**src/rtl/double_dabble_pkg.sv**
```systemverilog
// Shared types and constants for the sequential binary-to-BCD converter.
package double_dabble_pkg;

    typedef enum logic {
        REPOSO    = 1'b0,
        CONVIERTE = 1'b1
    } estado_t;

    localparam int ANCHO_DIGITO = 4;

    // Counter must hold the value ANCHO itself, hence ANCHO+1 states.
    function automatic int ancho_contador(input int ancho);
        return $clog2(ancho + 1);
    endfunction

endpackage

```
**src/rtl/double_dabble_secuencial_ajuste.sv**
```systemverilog
// One BCD digit correction step of double dabble: add 3 when the digit is 5 or more.
module ajuste_bcd_digito
    import double_dabble_pkg::*;
(
    input  logic [ANCHO_DIGITO-1:0] digito,
    output logic [ANCHO_DIGITO-1:0] ajustado
);

    always_comb begin
        ajustado = digito;
        if (digito >= 4'd5) begin
            ajustado = digito + 4'd3;
        end
    end

endmodule

```
**src/rtl/double_dabble_secuencial.sv**
```systemverilog
// Iterative binary-to-BCD converter: one operand bit per clock, start/done handshake,
// result truncated to DIGITOS digits with an overflow flag.
module double_dabble_secuencial
    import double_dabble_pkg::*;
#(
    parameter int ANCHO   = 8,
    parameter int DIGITOS = 3
) (
    input  logic                           clk,
    input  logic                           rst_n,
    input  logic                           inicio,
    input  logic [ANCHO-1:0]               X,
    output logic                           ocupado,
    output logic                           listo,
    output logic [ANCHO_DIGITO*DIGITOS-1:0] BCD,
    output logic                           desbordamiento
);

    localparam int ANCHO_BCD = ANCHO_DIGITO * DIGITOS;
    localparam int ANCHO_CNT = ancho_contador(ANCHO);

    estado_t              estado;
    estado_t              estado_sig;
    logic                 listo_sig;
    logic                 acepta;
    logic                 ultima;
    logic [ANCHO_CNT-1:0] contador;
    logic [ANCHO-1:0]     operando;
    logic [ANCHO_BCD-1:0] trabajo;
    logic [ANCHO_BCD-1:0] ajustado;
    logic [ANCHO_BCD-1:0] trabajo_sig;
    logic                 acumulador;
    logic                 bit_sale;

    for (genvar g = 0; g < DIGITOS; g++) begin : g_ajuste
        ajuste_bcd_digito u_ajuste (
            .digito   (trabajo[g*ANCHO_DIGITO +: ANCHO_DIGITO]),
            .ajustado (ajustado[g*ANCHO_DIGITO +: ANCHO_DIGITO])
        );
    end

    // The top bit of the corrected top digit is dropped from the work register;
    // any 1 leaving there means the operand does not fit in DIGITOS digits.
    assign bit_sale    = ajustado[ANCHO_BCD-1];
    assign trabajo_sig = {ajustado[ANCHO_BCD-2:0], operando[ANCHO-1]};

    always_comb begin
        estado_sig = estado;
        listo_sig  = 1'b0;
        acepta     = 1'b0;
        ultima     = 1'b0;
        case (estado)
            REPOSO: begin
                if (inicio) begin
                    acepta     = 1'b1;
                    estado_sig = CONVIERTE;
                end
            end
            CONVIERTE: begin
                if (contador == ANCHO_CNT'(1)) begin
                    ultima     = 1'b1;
                    listo_sig  = 1'b1;
                    estado_sig = REPOSO;
                end
            end
            default: estado_sig = REPOSO;
        endcase
    end

    always_ff @(posedge clk or negedge rst_n) begin
        if (!rst_n) begin
            estado <= REPOSO;
            listo  <= 1'b0;
        end else begin
            estado <= estado_sig;
            listo  <= listo_sig;
        end
    end

    assign ocupado = (estado == CONVIERTE);

    always_ff @(posedge clk or negedge rst_n) begin
        if (!rst_n) begin
            contador       <= '0;
            operando       <= '0;
            trabajo        <= '0;
            acumulador     <= 1'b0;
            BCD            <= '0;
            desbordamiento <= 1'b0;
        end else if (acepta) begin
            contador   <= ANCHO_CNT'(ANCHO);
            operando   <= X;
            trabajo    <= '0;
            acumulador <= 1'b0;
        end else if (estado == CONVIERTE) begin
            contador   <= contador - ANCHO_CNT'(1);
            operando   <= {operando[ANCHO-2:0], 1'b0};
            trabajo    <= trabajo_sig;
            acumulador <= acumulador | bit_sale;
            // Outputs only ever take the finished value, never an intermediate one.
            if (ultima) begin
                BCD            <= trabajo_sig;
                desbordamiento <= acumulador | bit_sale;
            end
        end
    end

endmodule

```
**config.mk**
```make
export PLATFORM = asap7
export DESIGN_NAME = double_dabble_secuencial
export DESIGN_NICKNAME = d
export VERILOG_FILES = /design/src/rtl/double_dabble_pkg.sv /design/src/rtl/double_dabble_secuencial_ajuste.sv /design/src/rtl/double_dabble_secuencial.sv
export SDC_FILE = /design/constraint.sdc
export NUM_CORES = 1
export LEC_CHECK = 0
export BUFFER_PORTS_ARGS = -buffer_cell BUFx2_ASAP7_75t_R
export CAP_MARGIN = 5
export CORE_MARGIN = 1.5
export CORE_UTILIZATION = 55
export CORNER = BC
export CTS_CLUSTER_SIZE = 25
export DETAILED_ROUTE_END_ITERATION = 8
export GPL_ROUTABILITY_DRIVEN = 0
export PLACE_DENSITY_LB_ADDON = 0.12
export SLEW_MARGIN = 15
export SYNTH_ARGS = -nofsm -noshare
export SYNTH_HDL_FRONTEND = slang
export SYNTH_SLANG_ARGS = --single-unit
```
**constraint.sdc**
```tcl
# times in ps, capacitances in fF
create_clock -name clk -period 260 [get_ports clk]
set_input_delay 26 -clock clk [delete_from_list [all_inputs] [get_ports clk]]
set_output_delay 26 -clock clk [all_outputs]
set_load 1 [all_outputs]
```
After elaboration in Yosys (flattened, before gate mapping) --
Cells that the tools add are included.
Operators by class: reduce and logical (&&, ||, !) cells 2, order comparisons 3, $add $sub $neg 4, shift-type cells 0, div/mod/pow operators 0, multipliers 0, bitwise operators 3, eq/ne operators 1, mux-type cells 17
Operators by type and width (number):
- $mux W12 | 2
- $mux W4 | 5
- $mux W8 | 2
- $add A4 B2 Y4 const B | 3
- $ge A4 B3 Y1 const B | 3
- $mux W1 | 7
- $eq A4 B1 Y1 const B | 1
- $sub A4 B1 Y4 const B | 1
- $reduce_and A3 Y1 | 1
- $not A1 Y1 | 2
- $pmux W1 S2 | 1
- $reduce_bool A2 Y1 | 1
- $or A1 B1 Y1 | 1
Storage, ports and cells: memories 0, output and inout port bits 15, RAM bits 0, latch bits 0, logic and storage cells 38, bits in registers 40, memory bits (read-only) 0, bits of input ports 11

Longest topological paths before layout --
Gate-level depths: netlist of run 1.
depth in word-level cells 5, gate-level depth with buffers 5, gate-level depth less buffers 5

Hierarchy --
From an unflattened synthesis of run 1, not the netlist that was laid out.
Unflattened totals: cell total of the unflattened synthesis 215, area total of the unflattened synthesis 30.443 um^2
Modules (own cells, without submodules):
- double_dabble_secuencial | instances 1, cells each 176, area each 26.594 um^2
- ajuste_bcd_digito | instances 3, cells each 13, area each 1.283 um^2

Least setup slack after synthesis of run 1 --
OpenSTA, ideal clock, no wires.
kind register to register, start point reg contador[2], end point reg BCD[1], cell stages (with the launch flop) 6, library setup time 14.6 ps, required time 245.4 ps, arrival 134.7 ps, slack 110.6 ps, cells stage by stage DFFASRHQNx1 -> AND3x4 -> NAND2x2 -> INVx6 -> NAND2x1 -> OA21x2
Between the ends: longest elaborated chain between the ends 4
RTL lines:
- from (decl) | RTL line double_dabble_secuencial.sv:27 | logic [ANCHO_CNT-1:0] contador;
- from (signal assigned) | RTL line double_dabble_secuencial.sv:91 | contador <= ANCHO_CNT'(ANCHO);
- from (signal assigned) | RTL line double_dabble_secuencial.sv:96 | contador <= contador - ANCHO_CNT'(1);
- $eq A4 B1 Y1 | RTL line double_dabble_secuencial.sv:60 | if (contador == ANCHO_CNT'(1)) begin
- $mux W1 | RTL line double_dabble_secuencial.sv:60
- $mux W1 | RTL line double_dabble_secuencial.sv:52 | case (estado)
- $reduce_and A3 Y1 (no source line)
- to (signal assigned) | RTL line double_dabble_secuencial.sv:102 | BCD <= trabajo_sig;
- to (decl) | RTL line double_dabble_secuencial.sv:15 | output logic [ANCHO_DIGITO*DIGITOS-1:0] BCD,
Every way passes these cells. A chain may end at the register's enable or synchronous reset.

Worst setup path after layout of run 1 --
start point reg estado, in the netlist ocupado, end point out ocupado
RTL lines:
- from (decl) | RTL line double_dabble_secuencial.sv:22 | estado_t estado;
- from (signal assigned) | RTL line double_dabble_secuencial.sv:75 | estado <= estado_sig;
- to (decl) | RTL line double_dabble_secuencial.sv:13 | output logic ocupado,
No word-level cell between the ends.

==> results_dict.tcl, run 1 <==
set metrics [dict create \
    synthesis.instances 190 \
    clock_latency_ps 38 \
    required_ps 234 \
    critPathTopFamily "buffers and inverters" \
    power_density_nw_per_um2 35000 \
    synth_comb_area_leader "compound AO/OA/AOI/OAI gates" \
    critical_path.slowest_cell "DFFASRHQNx1" \
    io_pins 26 \
    initial_cell_density_of_the_core_pct 58.1 \
    route.detailed.wl_per_inst_um 1.52 \
    cap_viol_max_count 0 \
    area_growth_syn_to_layout_pct 16.5 \
    track_usage_pct 5.54 \
    worst_setup_path_startpoint "ocupado" \
    tns_ps 0 \
    timing.hold.worst.start "X[0]" \
    gr-total-overflow 0 \
    tritoncts "done" \
    first_global_vias 1800 \
    number_of_buffers_created_by_cts 5 \
    placed_insts 298 \
    postCtsHoldBufs 0 \
    post_cts.resized_instances 0 \
    fp.dieArea_um2 107 \
    hold-worst-slack_ps 4.51 \
    p_leak_uw 0.0154 \
    rows 26 \
    coreArea_um2 51.2 \
    relSlewSlack_pct 59.6 \
    final_layout_size_suffix_gt1_share_pct 30.4 \
    crit_buf_inv 2 \
    setup_violations 0 \
    final_cell_area_um2 34.6 \
    post-synth-top-count-cell "DFFASRHQNx1" \
    pin_count_of_the_biggest_net_entering_global_routing 41 \
    tightest_slew_ps 129 \
    syn_area_per_cell_um2 0.156 \
    drc_errors 0 \
    setup_repair_after_global_routing_missed_its_margin "no" \
    detail_route.wirelength_um 464 \
    ys_warn_count 1 \
    run_status "complete, no violations" \
    post-synth-top-area-cell "DFFASRHQNx1" \
    hold_class "in -> reg" \
    clkSlewWorstSetupHoldPaths_ps 24 \
    worst_r2r_start "ocupado" \
    wire_length_of_the_first_global_routing_pass_um 799 \
    maximum_ir_drop_on_the_vdd_rail_v 0.00632 \
    final_report_hold_violation_count 0 \
    number_of_h_tree_levels 2 \
    worst-endpoint-arrival_ps 198 \
    synth_cell_types 27 \
    dominantRegCellSynth "DFFASRHQNx1" \
    netlist_top_cells_area "DFFASRHQNx1 51%, NAND2x1 5.6%, AOI21x1 5.1%, AO21x1 4.4%, OA211x2 4.3%" \
    synthAdderAreaFrac_pct 0 \
    ys_ff_latch 40 \
    maxSlewViolCount 0 \
    clock_tree.buffer_depth 2 \
    finClkSkew_ps 3.66 \
    ys_top_cells_by_count "40 x DFFASRHQNx1, 24 x INVx1, 19 x NAND2x1, 15 x AO21x1, 13 x AOI21x1" \
    cts_post_setup_buffers_inserted 0 \
    crit_path_start_kind "register" \
    worstPathMaxFanout 15 \
    async_flop_share_pct 100 \
    count_of_nets_after_finishing 264 \
    setup.worst_path.end_class "output pin" \
    layoutNonFillerInstCount 305 \
    yosys.area_share.simple_pct 14.4 \
    synth_compound_area_share_pct 24.6 \
    crit_path_cell_trace "INVx1 > BUFx2" \
    postRouteAntennaNets 0 \
    final_min_period_over_clock_period_pct 86.2 \
    routed_via_density 6.27 \
    clkSinkCount 40 \
    netlist.area_leader.share_pct 51.0 \
    fp.dieW_um 10.4 \
    ctsRootBufferMaster "BUFx2" \
    hpwlAfterDp_um 338 \
    drt_iter0_drc 43 \
    drtPass1Iterations 2 \
    detailroute.via_count 1911 \
    critical_path.max_stage_delay_ps 72 \
    placed_area_um2 33.9 \
    syn_area_um2 29.7 \
    worstSetupPathType "reg -> out" \
    fin_crit_ps 224 \
    port-buffer-count 25 \
    maxClockFrequency_ghz 4.46 \
    synth-xor-area-share_pct 2.70 \
    die_h_um 10.4 \
    synth_sequential_area_ratio_pct 51.0 \
    num_antenna_cells 0 \
]
routing by layer:
metal	vias to the layer above	track usage, %	wire, µm
M1	716	-	-
M2	1079	12.3	183
M3	100	10.9	223
M4	16	2.37	44
M5	0	1.53	12
M6	0	0	0
M7	-	0	0
where the power goes:
group,internal [µW],switching (µW),leakage (µW)
clock network,60.5,70.0,0.000522
logic,311,271,0.0103
registers,382,117,0.00462
final cells by class:
class                      instances  area, µm²
tie                               40       1.75
multi-input combinational        115       12.4
sequential                        40       15.2
inverter                          25       1.17
timing repair buffer              26       1.91
fill                             296       16.5
clock buffer                       7      0.714
tap                               52       1.52
registers in the layout, indices dropped and copies added, names as in the netlist:
name / cells
ocupado: 1
BCD: 12
listo: 1
desbordamiento: 1
trabajo: 12
acumulador: 1
contador: 4
operando: 8
worst register-to-register path, stage delays in order, from the launching register on:
cell and delay, ps:
DFFASRHQNx1 73, NOR2x2 20, NAND2x2 27, INVx6 24, NAND2x1 20, OA21x2 17
worst paths after layout:
| path | endpoint | slack (ps) | depth (start not counted) |
|---|---|---|---|
| setup / recovery | ocupado | 36 | 2 |
| setup reg to reg | BCD[9] | 66 | 5 |
| hold / removal | operando[0] | 5 | 2 |
| min in group asynchronous | BCD[1] | 5 | 1 |
| max in group asynchronous | contador[1] | 225 | 1 |
| hold reg to reg | operando[6] | 37 | 1 |
cells in the final DEF, fill, tap and decap left out, types with 3 or more instances in the layout:
cell / synthesis / layout
AND2x2: 8 / 8
AND3x1: 5 / 5
AO21x1: 15 / 15
AOI21x1: 13 / 13
BUFx2: 2 / 30
DFFASRHQNx1: 40 / 40
INVx1: 24 / 24
NAND2x1: 19 / 19
OA211x2: 11 / 11
OA21x2: 12 / 12
OAI21x1: 5 / 5
OAI22x1: 7 / 7
OR3x1: 3 / 3
TIEHIx1: 1 / 40
XNOR2x2: 5 / 5
stage by stage:
stage	util [%]	total power (µW)	setup slack, ps
final	67.7	1210	36.0
after global placement	66.3	1080	79.7
after global routing	67.7	1260	26.7
after detailed placement	66.3	1090	77.8
after CTS	67.7	1220	34.6
after floorplan	-	1010	111
cells by family after synthesis:
logic type,after synthesis
compound gates,66
buf+inv,34
flops,40
other cells,1
simple gates,44
xor+xnor,5
(Power assumes the default switching activity.)
==> inputs of run 2 (changes only) <==
PLACE_DENSITY = 0.79   (was default)
PLACE_DENSITY_LB_ADDON = default   (was 0.12)
==> run 2 against run 1 <==
  * Wire length up 5.6%
  * Worst hold slack worse by 1.1 ps
  * First-iteration DRC count down 2.3%
  * Total power about the same
  * Combinational power about the same
  * Register-to-register slack better by 5 ps
  * Critical endpoint unchanged
==> results_dict.tcl, run 2 (synthesis results as in run 1) <==
set metrics [dict create \
    rows 26 \
    fp.dieArea_um2 107 \
    final_report_hold_violation_count 0 \
    num_antenna_cells 0 \
    maxClockFrequency_ghz 4.50 \
    count_of_nets_after_finishing 264 \
    worst_r2r_path_depth 3 \
    worst-endpoint-arrival_ps 196 \
    detail_route.wirelength_um 490 \
    post_cts.resized_instances 0 \
    layout.cells.most_common_list "40 x DFFASRHQNx1, 40 x TIEHIx1, 31 x BUFx2, 24 x INVx1, 19 x NAND2x1" \
    p_leak_uw 0.0154 \
    io_pins 26 \
    final_min_period_over_clock_period_pct 85.5 \
    tns_ps 0 \
    setup.worst_path.end_class "output pin" \
    initial_cell_density_of_the_core_pct 58.1 \
    post-route-worst-setup-slack_ps 37.6 \
    die_h_um 10.4 \
    post-place-ws_ps 76.8 \
    track_usage_pct 5.67 \
    crit_buf_inv 2 \
    hpwlAfterDp_um 360 \
    hold_class "in -> async" \
    postRouteAntennaNets 0 \
    post-route-util_pct 67.6 \
    cap_viol_max_count 0 \
    tightest_slew_ps 141 \
    final_layout_size_suffix_gt1_share_pct 30.4 \
    clkSinkCount 40 \
    maximum_ir_drop_on_the_vdd_rail_v 0.00655 \
    required_ps 234 \
    relSlewSlack_pct 55.9 \
    number_of_buffers_created_by_cts 5 \
    reg.largest.list "BCD: 12 flops, trabajo: 12 flops, operando: 8 flops" \
    route.detailed.wl_per_inst_um 1.61 \
    critical_path.max_stage_delay_ps 70 \
    clkSlewWorstSetupHoldPaths_ps 24 \
    crit_path_start_kind "register" \
    cts_post_setup_buffers_inserted 0 \
    crit_path_cell_trace "INVx1 > BUFx2" \
    power_density_nw_per_um2 35000 \
    overall_power_of_the_completed_layout_uw 1210 \
    drt_iter0_drc 42 \
    routed_via_density 6.15 \
    maxSlewViolCount 0 \
    area_growth_syn_to_layout_pct 16.4 \
    setup_violations 0 \
    ctsRootBufferMaster "BUFx2" \
    drc_errors 0 \
    fin_crit_ps 222 \
    r2r_end "contador[3]" \
    gr-total-overflow 0 \
    clock_latency_ps 38 \
    drtPass1Iterations 2 \
    port-buffer-count 25 \
    critical_path.slowest_cell "DFFASRHQNx1" \
    run_status "complete, no violations" \
    critPathTopFamily "buffers and inverters" \
    clock_tree.buffer_depth 2 \
    finClkSkew_ps 3.05 \
    fp.dieW_um 10.4 \
    seq_area_um2 15.2 \
    pin_count_of_the_biggest_net_entering_global_routing 41 \
    number_of_h_tree_levels 2 \
    multi_input_area_um2 12.4 \
    first_global_vias 1723 \
    worstPathMaxFanout 15 \
    detailroute.via_count 1876 \
    coreArea_um2 51.2 \
    worstSetupPathType "reg -> out" \
    fillers 268 \
    tritoncts "done" \
    setup_repair_after_global_routing_missed_its_margin "no" \
    worst_r2r_start "ocupado" \
    rrSetupSlack_ps 72 \
    wire_length_of_the_first_global_routing_pass_um 807 \
    postCtsHoldBufs 0 \
]
[run 2: area by class of cell]
class                      count  area share, %
tie                           40           5.06
inverter                      25           3.37
clock buffer                   7           1.94
sequential                    40           43.8
multi-input combinational    115           35.9
timing repair buffer          26           5.52
tap                           52           4.38
[run 2: worst max-delay path by stage]
stage / startpoint / endpoint / slack, ps / depth (start not counted)
CTS: ocupado / ocupado / 37 / 2
global route: ocupado / ocupado / 29 / 2
detailed placement: ocupado / contador[3] / 77 / 3
floorplan: contador[2] / BCD[1] / 111 / 5
global placement: ocupado / contador[3] / 81 / 3
finish: ocupado / ocupado / 38 / 2
[run 2: where the power goes]
| group | total (µW) | internal [µW] | switching, µW |
|---|---|---|---|
| logic | 582 | 311 | 271 |
| clock network | 129 | 56.9 | 72.1 |
| registers | 500 | 382 | 118 |
[run 2: through the flow]
step / std cells / hold slack [ps] / instance area, µm²
2_1_floorplan: 229 / 9.10 / 31.4
3_3_place_gp: 298 / 38.1 / 33.9
3_5_place_dp: 298 / 38.6 / 33.9
4_1_cts: 305 / 2.71 / 34.6
5_1_grt: 305 / 1.09 / 34.6
6_report: 305 / 3.37 / 34.6
[run 2: metal layers]
layer | GRT usage [%] | up-vias | routed length (µm)
M1 | - | 716 | -
M2 | 13.0 | 1044 | 183
M3 | 10.7 | 97 | 246
M4 | 2.07 | 19 | 42
M5 | 1.99 | 0 | 18
M6 | 0 | 0 | 0
M7 | 0 | - | 0
==> inputs of run 3 (changes only) <==
ABC_AREA = 1   (was default)
CORE_UTILIZATION = 35   (was 55)
PLACE_DENSITY = 0.56   (was 0.79)
==> run 3 against run 2 <==
  * Wire length grew 7.8%
  * Sequential power shrank 5.6%
  * Largest cell class unchanged
  * Worst hold slack gained 4.3 ps
  * Critical endpoint is now desbordamiento
  * Critical path type is now reg -> reg
  * Via count grew 3.6%
  * Sequential cell count is the same
  * Total power grew 7.1%
  * Largest power group unchanged
==> results_dict.tcl, run 3 <==
set metrics [dict create \
    drc_errors 0 \
    number_of_h_tree_levels 2 \
    worstPathMaxFanout 14 \
    cap_viol_max_count 0 \
    worstSetupPathType "reg -> reg" \
    io_pins 26 \
    num_antenna_cells 0 \
    initial_cell_density_of_the_core_pct 36.1 \
    wl_m4_um 34 \
    crit_path_start_kind "register" \
    post_cts.resized_instances 0 \
    setup.worst_path.end_class "register" \
    route.detailed.wl_per_inst_um 1.50 \
    hpwlAfterDp_um 385 \
    most_frequent_cell_on_critical_path "NAND2x1" \
    detail_route.wirelength_um 528 \
    number_of_buffers_created_by_cts 5 \
    drtPass1Iterations 5 \
    synth_sequential_area_ratio_pct 48.4 \
    routed_via_density 5.51 \
    fin_crit_ps 173 \
    ys_ff_latch 40 \
    drt_iter0_drc 38 \
    hold_class "in -> async" \
    power_density_nw_per_um2 34900 \
    post-route-util_pct 42.9 \
    die_h_um 12.5 \
    synthesis.instances 212 \
    relSlewSlack_pct 57.1 \
    final_common_cell "INVx1" \
    wire_length_of_the_first_global_routing_pass_um 864 \
    ys_top_cells_by_count "41 x INVx1, 40 x DFFASRHQNx1, 28 x NAND2x1, 20 x OAI21x1, 19 x NOR2x1" \
    finClkSkew_ps 3.72 \
    final_report_hold_violation_count 0 \
    worst_r2r_path_depth 6 \
    coreArea_um2 86.8 \
    crit_path_cell_trace "INVx2 > NAND2x1 > NOR2x1 > NAND2x2 > NAND2x1 > OAI21x1" \
    track_usage_pct 4.38 \
    worst-endpoint-arrival_ps 199 \
    maximum_ir_drop_on_the_vdd_rail_v 0.00554 \
    post-synth-top-count-cell "INVx1" \
    first_global_vias 1870 \
    maxSlewViolCount 0 \
    final_layout_size_suffix_gt1_share_pct 22.1 \
    postRouteAntennaNets 0 \
    ctsRootBufferMaster "BUFx2" \
    tightest_slew_ps 137 \
    async_flop_share_pct 100 \
    final_cell_area_um2 37.2 \
    clock_latency_ps 39 \
    netlist.area_leader.share_pct 48.4 \
    post-synth-top-area-cell "DFFASRHQNx1" \
    critical_path.max_stage_delay_ps 53 \
    tritoncts "done" \
    rows 34 \
    syn_area_per_cell_um2 0.148 \
    tns_ps 0 \
    rrSetupSlack_ps 87 \
    area_growth_syn_to_layout_pct 18.7 \
    detailroute.via_count 1944 \
    clock_tree.buffer_depth 2 \
    synth_cell_types 22 \
    critical_path.slowest_cell "DFFASRHQNx1" \
    routed-wl-m3_um 255 \
    setup_violations 0 \
    clkSlewWorstSetupHoldPaths_ps 27 \
    pin_count_of_the_biggest_net_entering_global_routing 41 \
    dominantRegCellSynth "DFFASRHQNx1" \
    fp.dieW_um 12.5 \
    worst_r2r_start "contador[0]" \
    reg.largest.list "BCD: 12 flops, trabajo: 12 flops, operando: 8 flops" \
    hold-worst-slack_ps 7.65 \
    count_of_nets_after_finishing 295 \
    required_ps 286 \
    gr-total-overflow 0 \
    final_min_period_over_clock_period_pct 66.6 \
    layout.cells.most_common_list "41 x INVx1, 40 x DFFASRHQNx1, 40 x TIEHIx1, 40 x BUFx2, 28 x NAND2x1" \
    setup_repair_after_global_routing_missed_its_margin "no" \
    syn_area_um2 31.3 \
    ys_warn_count 1 \
    clkSinkCount 40 \
    run_status "complete, no violations" \
    p_leak_uw 0.0158 \
    fp.dieArea_um2 155 \
    r2r_end "desbordamiento" \
    maxClockFrequency_ghz 5.78 \
    route.layer.m2.wl_um 212 \
    placed_area_um2 35.9 \
    worst_setup_path_startpoint "contador[0]" \
    port-buffer-count 25 \
    netlist_top_cells_area "DFFASRHQNx1 48%, NAND2x1 7.8%, OAI21x1 7.4%, AOI21x1 6.0%, INVx1 5.7%" \
]
[run 3: cell count changes in the layout (fill, tap and decap cells not counted), sizes merged, moves of 6 or more]
cell   before  now
BUF        33   43
NAND2      21   33
INV        25   45
AO21       16    6
OA21       12    2
NOR2        3   21
AO221       0    7
OAI21       5   20
OA211      11    0
AND3        6    0
AND2        8    1
[run 3: per-stage QoR]
stage               std cells  setup WS, ps  power, µW
detailed placement        337          91.4       1180
CTS                       353          86.5       1310
global route              353          76.8       1360
finish                    353          86.9       1300
global placement          337          92.2       1180
floorplan                 251           105       1100
[run 3: final cells by class]
type                    count  area [µm²]
fillers                   496        49.6
tie cells                  40        1.75
clock buffers               8       0.685
multi-input cells         117        13.0
inverters                  45        2.07
flip-flops and latches     40        15.2
repair buffers             35        2.58
well taps                  68        1.98
[run 3: how the worst max path moves through the flow]
stage                     slack [ps]        endpoint  cells past startpoint
after floorplan                  105         BCD[11]                      7
after global placement            92     operando[2]                      3
after detailed placement          91  desbordamiento                      6
after CTS                         87  desbordamiento                      6
after global routing              77  desbordamiento                      6
final                             87  desbordamiento                      6
[run 3: worst max-delay path: cells and delay by family (launching register included)]
| kind | cells | cell delay (ps) |
|---|---|---|
| buf+inv | 1 | 11 |
| flops | 1 | 53 |
| simple gates | 4 | 85 |
| compound gates | 1 | 7 |
[run 3: power breakdown]
group / switching, µW / internal (µW) / leakage (µW)
logic: 412 / 286 / 0.0108
registers: 94.7 / 378 / 0.00456
clock network: 74.9 / 53.0 / 0.000457
[run 3: layer usage]
layer | GRT usage, % | up-vias | share of wire, %
M1 | - | 759 | -
M2 | 9.49 | 1087 | 40
M3 | 8.60 | 69 | 48
M4 | 1.67 | 29 | 6.4
M5 | 1.72 | 0 | 4.9
M6 | 0 | 0 | 0
M7 | 0 | - | 0
[run 3: cell families (layout without fill, tap and decap cells)]
family                    count (synthesis)  count (layout)  synth area share (%)
AOI/OAI and AO/OA                        56              56                  21.2
and+or+nand+nor                          56              56                  17.6
xor gates and xnor gates                  5               5                  2.56
DFF                                      40              40                  48.4
buffers and inverters                    54              88                  10.1
other                                     1              40                 0.140
[run 3: repair_timing]
action                    4_1_cts  5_1_grt
hold endpoints to repair        8        0
setup buffers                   0        0
hold buffers                    8        0
